===== config.mk =====
export PLATFORM = ihp-sg13g2
export DESIGN_NAME = stripe_arbiter
export DESIGN_NICKNAME = d
export VERILOG_FILES = /design/src/rtl/stripe_arbiter.sv
export SDC_FILE = /design/constraint.sdc
export NUM_CORES = 1
export LEC_CHECK = 0
export ABC_AREA = 0
export BUFFER_PORTS_ARGS = -buffer_cell sg13g2_buf_2
export CORE_AREA = 22 22 85 88
export CTS_CLUSTER_DIAMETER = 30
export CTS_CLUSTER_SIZE = 8
export DETAILED_ROUTE_END_ITERATION = 7
export DIE_AREA = 0 0 107 110
export PLACE_DENSITY = 0.66
export SLEW_MARGIN = 5
export SYNTH_ARGS = -nofsm -noshare
export SYNTH_HDL_FRONTEND = slang
export SYNTH_SLANG_ARGS = --single-unit

===== constraint.sdc =====
create_clock -name clk_2f -period 1.1 [get_ports clk_2f]
set_input_delay 0.055 -clock clk_2f [delete_from_list [all_inputs] [get_ports clk_2f]]
set_output_delay 0.055 -clock clk_2f [all_outputs]
set_load 0.1 [all_outputs]

===== src/rtl/stripe_arbiter.sv =====
// ---------------------------------------------------------------------------
// stripe_arbiter
//
// Round-robin burst arbiter that shares the byte-striping lane pair between
// two first-word-fall-through byte sources. A grant lasts up to MAX_BURST
// bytes. The first byte of every burst is placed on lane 0, so byte pairs
// across the two lanes always belong to the same source. The lane-phase
// toggle is exported so the downstream striper can steer each byte.
//
// Ports
//   clk_2f     in   byte-rate clock, rising edge
//   reset      in   asynchronous, active-low reset
//   req0/req1  in   source has a head byte available (FIFO not empty)
//   data0/1    in   source head byte, valid while its req is high
//   pop0/pop1  out  consume the source head byte this cycle (combinational)
//   data_out   out  byte to striper (registered)
//   valid_out  out  data_out valid (registered)
//   phase      out  lane of the current data_out: 0 = lane 0, 1 = lane 1
//   grant      out  one-hot current owner, 00 when idle
// ---------------------------------------------------------------------------
module stripe_arbiter #(
    parameter int BW        = 8,
    parameter int MAX_BURST = 4
) (
    input  logic          clk_2f,
    input  logic          reset,
    input  logic          req0,
    input  logic [BW-1:0] data0,
    output logic          pop0,
    input  logic          req1,
    input  logic [BW-1:0] data1,
    output logic          pop1,
    output logic [BW-1:0] data_out,
    output logic          valid_out,
    output logic          phase,
    output logic [1:0]    grant
);

    localparam int CW = $clog2(MAX_BURST) + 1;

    typedef enum logic [1:0] {
        IDLE  = 2'd0,
        ALIGN = 2'd1,
        BURST = 2'd2
    } state_t;

    state_t          state_reg, state_next;
    logic            owner_reg, owner_next;     // 0 = source 0, 1 = source 1
    logic            ptr_reg, ptr_next;         // last-served source
    logic [CW-1:0]   count_reg, count_next;     // bytes popped in this burst
    logic            phase_reg;
    logic [BW-1:0]   data_out_reg;
    logic            valid_out_reg;

    // Per-source views so the owner can index them directly.
    logic [1:0]      req_vec;
    logic [BW-1:0]   data_vec [2];
    logic [1:0]      pop_vec;
    logic            pop_any;
    logic            req_owner;
    logic [1:0]      grant_int;
    logic [CW-1:0]   count_inc;

    assign req_vec     = {req1, req0};
    assign data_vec[0] = data0;
    assign data_vec[1] = data1;

    genvar gi;
    generate
        for (gi = 0; gi < 2; gi++) begin : g_src
            // Only the current owner can ever be popped.
            assign pop_vec[gi] = pop_any && (owner_reg == 1'(gi));
        end
    endgenerate

    assign pop0      = pop_vec[0];
    assign pop1      = pop_vec[1];
    assign req_owner = req_vec[owner_reg];
    assign count_inc = count_reg + 1'b1;

    // -----------------------------------------------------------------------
    // Next-state and pop logic
    // -----------------------------------------------------------------------
    always_comb begin
        state_next = state_reg;
        owner_next = owner_reg;
        ptr_next   = ptr_reg;
        count_next = count_reg;
        pop_any    = 1'b0;
        grant_int  = 2'b00;

        case (state_reg)
            IDLE: begin
                if (|req_vec) begin
                    // On contention the source that was not served last wins;
                    // otherwise the single requester wins.
                    owner_next = (req_vec == 2'b11) ? ~ptr_reg : req_vec[1];
                    state_next = ALIGN;
                end
            end

            ALIGN: begin
                grant_int = owner_reg ? 2'b10 : 2'b01;
                if (!req_owner) begin
                    // Owner withdrew before its first byte: nothing was served,
                    // so the round-robin pointer is left alone.
                    state_next = IDLE;
                end else if (phase_reg) begin
                    // Popping on phase 1 places the registered byte on lane 0.
                    pop_any    = 1'b1;
                    count_next = CW'(1);
                    state_next = BURST;
                end
            end

            BURST: begin
                grant_int = owner_reg ? 2'b10 : 2'b01;
                if (req_owner) begin
                    pop_any    = 1'b1;
                    count_next = count_inc;
                    if (count_inc == CW'(MAX_BURST)) begin
                        state_next = IDLE;
                        ptr_next   = owner_reg;
                        count_next = '0;
                    end
                end else begin
                    // Source ran dry: end the burst short with no pad byte.
                    state_next = IDLE;
                    ptr_next   = owner_reg;
                    count_next = '0;
                end
            end

            default: begin
                state_next = IDLE;
                count_next = '0;
            end
        endcase
    end

    // -----------------------------------------------------------------------
    // State, lane phase and output register
    // -----------------------------------------------------------------------
    always_ff @(posedge clk_2f or negedge reset) begin
        if (!reset) begin
            state_reg     <= IDLE;
            owner_reg     <= 1'b0;
            ptr_reg       <= 1'b1;           // source 0 wins the first contest
            count_reg     <= '0;
            phase_reg     <= 1'b0;
            data_out_reg  <= '0;
            valid_out_reg <= 1'b0;
        end else begin
            state_reg     <= state_next;
            owner_reg     <= owner_next;
            ptr_reg       <= ptr_next;
            count_reg     <= count_next;
            phase_reg     <= ~phase_reg;     // free-running lane toggle
            valid_out_reg <= pop_any;
            if (pop_any) begin
                data_out_reg <= data_vec[owner_reg];
            end
        end
    end

    assign data_out  = data_out_reg;
    assign valid_out = valid_out_reg;
    assign phase     = phase_reg;
    assign grant     = grant_int;

endmodule


== After elaboration in Yosys (flattened, before gate mapping) ==
Index checks and enable logic that the tools add are counted.

* Order comparisons: 2
* $mul: 0
* Shifts and indexed selects: 0
* Bitwise gates (word level): 5
* Add/subtract/negate cells: 1
* Multiplexer cells: 25
* Reduce and logical (&&, ||, !) cells: 9
* Eq/ne operators: 10
* Div/mod/pow operators: 0

{| class="wikitable"
|+ Operators by type and width
! kind !! count
|-
| 8-bit 2-to-1 mux || 3
|-
| 2-bit 2-to-1 mux || 7
|-
| 3-bit 2-to-1 mux || 4
|-
| 3-bit one-hot mux with 3 select lines || 1
|-
| 1-bit 2-to-1 mux || 8
|-
| 2-bit inequality test (second input constant) || 3
|-
| 3-bit inequality test (second input constant) || 2
|-
| 2-bit one-hot mux with 3 select lines || 1
|-
| 3-bit AND reduction || 2
|-
| 2-bit == test (second input constant) || 2
|-
| 1-bit NOT || 4
|-
| 2-bit AND reduction || 2
|-
| 2-bit OR reduction || 2
|-
| 3-bit by 1-bit adder with 3-bit output (second input constant) || 1
|-
| 3-bit == test (second input constant) || 1
|-
| 2-bit by 1-bit == test with 1-bit output (second input constant) || 1
|-
| 2-bit >= comparator (second input constant) || 1
|-
| 1-bit logical AND || 2
|-
| 2-bit zero test || 1
|-
| 1-bit by 2-bit < comparator with 1-bit output (second input constant) || 1
|-
| 2-bit by 1-bit inequality test with 1-bit output (second input constant) || 1
|-
| 1-bit NOT with 2-bit output || 1
|-
| 1-bit one-hot mux with 2 select lines || 1
|}

* Output and inout port bits: 14
* Memories kept: 0
* Bits in registers: 17
* Bits in read-only memories: 0
* Bits in latches: 0
* Bits in writable memories: 0

== Longest topological paths before layout ==
Gate-level depths: netlist of the first run.

* Depth in word-level cells: 5
* Gate-level depth with buffers: 5
* Gate-level depth less buffers: 4

== Least setup slack after synthesis of the first run ==
OpenSTA, ideal clock, no wires.

* Kind: flip-flop to output port
* Start: reg phase_reg, in the netlist phase
* End: out pop0
* Setup slack: -0.485 ns
* Data required time: 1.045 ns
* Path buffers: 1
* Stages on the path, launching flop included: 6
* Arrival time: 1.530 ns
* Path through: dfrbpq_1 inv_1 o21ai_1 nand2_2 buf_8 nor2_1

* Word-level cells in the longest chain between the ends: 4

{| class="wikitable"
|+ Ends and longest elaborated chain
! element !! line !! source
|-
| start, declared || 51 || <nowiki>logic phase_reg;</nowiki>
|-
| start signal, assigned || 158 || <nowiki>phase_reg <= ~phase_reg;</nowiki>
|-
| 1-bit 2-to-1 mux || 108 || <nowiki>end else if (phase_reg) begin</nowiki>
|-
| 1-bit 2-to-1 mux || 104 || <nowiki>if (!req_owner) begin</nowiki>
|-
| 1-bit one-hot mux with 2 select lines || 92 || <nowiki>case (state_reg)</nowiki>
|-
| 1-bit logical AND || 72 || <nowiki>assign pop_vec[gi] = pop_any && (owner_reg == 1'(gi));</nowiki>
|-
| end, declared || 29 || <nowiki>output logic pop0,</nowiki>
|}

Every way passes these cells.

== Worst setup path in the final report of the first run ==
* Start: reg state_reg[1]
* End: out pop1

* Word-level cells in the longest chain between the ends: 3
* Elaborated cells on any way between the ends: 4
* Those cells by class: 2 x eq/ne; 1 x mux; 1 x reduce/logical

{| class="wikitable"
|+ Ends and longest elaborated chain
! element !! line !! source
|-
| start, declared || 47 || <nowiki>state_t state_reg, state_next;</nowiki>
|-
| start signal, assigned || 154 || <nowiki>state_reg <= state_next;</nowiki>
|-
| 2-bit == test or 2-bit by 1-bit == test with 1-bit output (tied branches) || 92 ||
|-
| 1-bit one-hot mux with 2 select lines * || 92 ||
|-
| 1-bit logical AND * || 72 ||
|-
| end, declared || 32 || <nowiki>output logic pop1,</nowiki>
|}

Every way passes the cells marked *; elsewhere a longest branch is shown, timed or not.

==> results.toml, run 1 <==
[global_route]
antenna_found_initial = 0
grt_overflow = 0
grt_pass1_wl_mm = 4.85
track_usage_pct = 3.99
grt_pass1_vias = 779
grt_max_degree = 9

[finish]
register_area_um2 = 838
antennaDiodeCount = 0
largest_reg_flops = 8
n_fill_cell = 244
nets = 147
drive_gt1_share_pct = 41.4
multiInputGateArea_um2 = 631
syn_to_final_growth_pct = 36.1

[worst_hold_path]
whs_endpoint = "owner_reg$_DFFE_PN0P_"
min-delay-start = "req0"
min_path_cells = 2
hp-class = "input port to register"

[route]
wl_metal3_mm = 1.65
vias = 692
drtIter0Drc = 29
wl_mm = 3.28
wire_per_inst_um = 25.6
wl_metal2_mm = 1.59
metal4_length_um = 36
drc_errors = 0
vias_per_cell = 5.41
firstDrtPassIters = 4
ant_nets = 0
dr.max_layer_used = "Metal4"

[timing]
drv_fanout = 0
setup_viol_count_final = 0
timing.final.crit_period_ns = 1.09
finalCritPeriodShare_pct = 98.8
worst_pin_slew_ns = 0.224
fin_worst_skew_ns = 0.00678
layout_setup_ws_ns = 0.0131
whs_ns = 0.0174
max_slew_margin_pct = 91.1
slew_violations = 0
rsz0062_at_grt = "true"
fmax_ghz = 0.920
hold_viol_final = 0

[clocking]
cts.path.max_buffers = 2
cts_tree = "built"
path_clk_slew_ns = 0.06
cts_root_buf = "buf_2"
htree_num_levels = 2
clock_sinks = 17
clk_latency_ns = 0.19
cts_hold_buf = 0
cts_buffers = 5

[worst_setup_path]
cp.arrival_ns = 1.03
reg2reg_depth = 7
worst_setup_path_end_kind = "output pin"
required_ns = 1.04
cp-start-kind = "register"
setup.worst_path.class = "register to output pin"
cpPeakStageDelay_ns = 0.20
worstPathMaxFanout = 3
reg2reg_from = "state_reg[1]$_DFFE_PN0P_"
r2r_slack_ns = 0.05
slowest_stage = "dfrbpq_2"
r2r-end = "data_out[5]$_DFFE_PN0P_"
crit_chain = "nand2b_2 -> o21ai_1 -> nand2_2 -> buf_4 -> nor2_2 -> buf_16"

[floorplan]
tapCellCount = 0
fp.dieW_um = 107
start_util_pct = 37.9
die_area_mm2 = 0.0118
num_rows = 17
io_pins = 34
coreArea_mm2 = 0.00404
die_h_um = 110

[yosys]
synthDistinctLibCells = 20
yosys_warnings = 1
syn_inst = 75
synth-seq-area-share_pct = 54.5
netlist_area_mm2 = 0.00153
synth.avg_cell_area_um2 = 20.4
syn-num-nets = 95
ys_ff_latch = 17

[placed_design]
dp_slack_ns = 0.0915
hpwlAfterDp_mm = 2.55
gp_congestion = 0.524
port-buffer-count = 33

[pwr]
p_per_area_mw_per_mm2 = 1630
p_leak_nw = 134
peakVddDrop_v = 0.00912

[status]
outcome = "finished clean"

[flow_run]
drv_cap = 0
## Yosys cell counts, drive strengths merged
master  instances  area share [%]
a21o            2             1.7
a21oi           6             3.6
a22oi           2             1.4
buf             3             3.0
dfrbpq         17              54
inv             6             2.1
mux2           18              21
nand2           5             2.6
nand2b          2             1.5
nand3           2             1.2
nand4           1            0.71
nor2            2            0.95
nor2b           2             1.2
nor3            1            0.59
o21ai           6             3.6
## cells by family (layout without fill, tap and decap cells)
kind of cell	Yosys count	in the layout	share of synthesized area, %
flip-flops	17	17	54.5
buffers and inverters	9	62	5.10
multiplexers	18	18	21.5
AND/OR/NAND/NOR	15	15	8.78
AO/OA/AOI/OAI	16	16	10.2
## through the flow
| step | instances | instance area, um^2 | setup TNS [ns] | total power [mW] | util (%) |
|---|---|---|---|---|---|
| 3_5_place_dp | 114 | 1950 | 0 | 3.08 | 48.2 |
| 4_1_cts | 126 | 2040 | 0 | 3.37 | 50.6 |
| 6_report | 128 | 2080 | 0 | 3.39 | 51.5 |
| 2_1_floorplan | 75 | 1550 | 0 | 2.65 | - |
| 5_1_grt | 128 | 2080 | -0.199 | 3.53 | 51.5 |
| 3_3_place_gp | 114 | 1950 | 0 | 3.07 | 48.2 |
## what timing repair did
action,in CTS,in global routing
endpoints found under the setup margin,2,8
resized for setup,2,3
pin swaps,2,2
setup buffers,4,2
## placed cells by master (no fill, tap or decap)
cell type	count
buf_4	2
nand2_2	1
nand2_1	4
buf_1	10
a21oi_2	1
nand2b_1	1
a21oi_1	5
o21ai_1	6
dfrbpq_1	14
nor3_1	1
buf_8	1
dfrbpq_2	3
mux2_2	1
inv_2	1
buf_2	38
a22oi_1	2
mux2_1	17
buf_16	2
nand3_1	2
inv_1	8
nand2b_2	1
nand4_1	1
nor2_2	2
a21o_1	2
nor2b_1	2
## layer usage
layer	track usage, %	vias up
Metal5	0	-
Metal4	0	0
Metal3	6.91	9
Metal2	9.27	303
Metal1	-	380
## final cells by class
class / count / area share [%]
clock buffers: 5 / 2.18
clock inverters: 3 / 0.785
inverters: 6 / 1.66
multi-input cells: 49 / 30.3
flip-flops and latches: 17 / 40.3
repair buffers: 48 / 24.8
## report_power, final
group          switching (mW)  total, mW  internal, mW
Sequential             0.0921       1.29          1.20
Combinational            1.19       1.86         0.667
Clock                   0.145      0.244        0.0984
## worst max-delay path, delay by kind of cell (launching register included)
kind | cells | cell delay [ns]
AND/OR/NAND/NOR | 3 | 0.29
buffers and inverters | 2 | 0.22
flip-flops | 1 | 0.20
AO/OA/AOI/OAI | 1 | 0.14
## worst max-delay path by stage
stage	slack, ns	from	depth (start not counted)	end
after floorplan	0.0007	phase$_DFF_PN0_	5	pop0
after global placement	0.15	state_reg[1]$_DFFE_PN0P_	7	pop1
after detailed placement	0.09	state_reg[0]$_DFFE_PN0P_	5	data_out[7]$_DFFE_PN0P_
after CTS	0.001	state_reg[1]$_DFFE_PN0P_	6	pop0
after global routing	-0.07	state_reg[1]$_DFFE_PN0P_	6	pop0
final	0.01	state_reg[1]$_DFFE_PN0P_	6	pop1
No activity file was read; power rests on OpenSTA's default activity.
==> run 2: changes to the inputs <==
CORE_AREA = 22 22 96 99   (was 22 22 85 88)
DIE_AREA = 0 0 118 121   (was 0 0 107 110)
PLACE_DENSITY = not set   (was 0.66)
==> results.toml, run 2 (synthesized netlist as in run 1, its figures left out) <==
[placed_design]
place_area_mm2 = 0.00194
hpwlAfterDp_mm = 2.68
gp_congestion = 0.596
port-buffer-count = 33
dp_slack_ns = 0.102
dp_cells = 114

[route]
wl_metal3_mm = 1.59
metal4_length_um = 60
wl_metal2_mm = 1.61
drc_errors = 0
drtIter0Drc = 47
ant_nets = 0
vias_per_cell = 5.35
firstDrtPassIters = 4
wl_mm = 3.26
wire_per_inst_um = 25.1
vias = 695

[status]
outcome = "finished clean"

[global_route]
grt_pass1_wl_mm = 4.95
antenna_found_initial = 0
grt_max_degree = 9
grt_overflow = 0
track_usage_pct = 3.28
grt_pass1_vias = 731

[clocking]
cts_buffers = 5
path_clk_slew_ns = 0.04
cts_tree = "built"
clk_latency_ns = 0.18
cts.path.max_buffers = 2
clock_sinks = 17
cts_root_buf = "buf_4"
cts_hold_buf = 0
htree_num_levels = 2

[floorplan]
coreArea_mm2 = 0.00559
die_h_um = 121
fp.dieW_um = 118
start_util_pct = 27.4
num_rows = 20
tapCellCount = 0
io_pins = 34
die_area_mm2 = 0.0143

[worst_setup_path]
setup.worst_path.class = "register to output pin"
worst_setup_path_end_kind = "output pin"
crit_chain = "nand2b_2 -> o21ai_1 -> nand2_2 -> buf_8 -> nor2_2 -> buf_16"
slowest_stage = "dfrbpq_2"
cp-start-kind = "register"
required_ns = 1.04
cp.arrival_ns = 1.02
cpPeakStageDelay_ns = 0.19
worstPathMaxFanout = 6

[timing]
fmax_ghz = 0.931
layout_setup_ws_ns = 0.0260
slew_violations = 0
finalCritPeriodShare_pct = 97.6
setup_viol_count_final = 0
rsz0062_at_grt = "true"
worst_pin_slew_ns = 0.228
whs_ns = 0.0301
fin_worst_skew_ns = 0.00323
drv_fanout = 0
hold_viol_final = 0
timing.final.crit_period_ns = 1.07
max_slew_margin_pct = 90.9

[finish]
register_area_um2 = 838
n_fill_cell = 352
layout.cells.non_filler = 130
syn_to_final_growth_pct = 39.3
mostFrequentLayoutCell = "buf_2"
multiInputGateArea_um2 = 631
antennaDiodeCount = 0
nets = 149
drive_gt1_share_pct = 40.0
fin_area_mm2 = 0.00213
mostFrequentLayoutCells = "32 x buf_2, 17 x mux2_1, 14 x dfrbpq_1"
largest_reg_flops = 8

[pwr]
p_switching_mw = 1.42
p_leak_nw = 231
p_per_area_mw_per_mm2 = 1640
p_int_mw = 2.06
clockPowerShare_pct = 9.2
p_seq_share_pct = 37.0
swShare_pct = 40.8
comb_power_share_pct = 53.8
peakVddDrop_v = 0.00448

[worst_hold_path]
hp-class = "input port to register"

[flow_run]
drv_cap = 0
run 2: changes by cell type in the layout (fill, tap and decap cells not counted), sizes merged:
cell	delta
buf	+2
run 2: worst paths after layout:
path | startpoint | to | slack [ns] | depth (start not counted)
max in group asynchronous | reset | data_out[5]$_DFFE_PN0P_ | 0.75 | 2
setup / recovery | state_reg[1]$_DFFE_PN0P_ | pop0 | 0.03 | 6
setup reg to reg | state_reg[1]$_DFFE_PN0P_ | data_out[1]$_DFFE_PN0P_ | 0.08 | 6
min in group asynchronous | reset | data_out[6]$_DFFE_PN0P_ | 0.05 | 1
hold reg to reg | count_reg[2]$_DFFE_PN0P_ | count_reg[2]$_DFFE_PN0P_ | 0.28 | 1
hold / removal | req0 | owner_reg$_DFFE_PN0P_ | 0.03 | 2
run 2: routing by layer:
metal   track usage, %  part of all wire, %  up-vias
Metal3            5.74                   49       10
Metal2            7.62                   50      301
Metal1               -                    -      384
Metal4               0                  1.8        0
Metal5               0                    0        -
run 2: per-stage QoR:
| step | TNS (ns) | util [%] | total power, mW |
|---|---|---|---|
| finish | 0 | 38.1 | 3.48 |
| detailed placement | 0 | 34.7 | 3.06 |
| global placement | 0 | 34.7 | 3.05 |
| global route | -0.0462 | 38.1 | 3.64 |
| CTS | 0 | 36.6 | 3.42 |
| floorplan | 0 | - | 2.65 |
run 2: repair_timing:
action,CTS,global route
pin swaps,3,3
setup buffers,0,8
endpoints found under the setup margin,3,4
gates resized for setup,5,4
run 2: critical path: cells and delay by family, from the launching register on:
kind	cells	cell delay [ns]
AO/OA/AOI/OAI	1	0.14
flip-flops	1	0.19
AND/OR/NAND/NOR	3	0.29
buffers and inverters	2	0.21
run 2: power by group through the flow:
stage | registers (mW) | clock network (mW) | logic (mW)
after floorplan | 1.82 | 0 | 0.834
after global placement | 1.29 | 0 | 1.77
after detailed placement | 1.29 | 0 | 1.77
after CTS | 1.29 | 0.327 | 1.80
after global routing | 1.31 | 0.357 | 1.97
final | 1.29 | 0.320 | 1.87
run 2: final cells by class:
| class | instances | area share, % |
|---|---|---|
| Multi-Input combinational cell | 49 | 29.6 |
| Inverter | 6 | 1.62 |
| Sequential cell | 17 | 39.4 |
| Clock inverter | 3 | 0.767 |
| Clock buffer | 5 | 3.41 |
| Timing Repair Buffer | 50 | 25.2 |
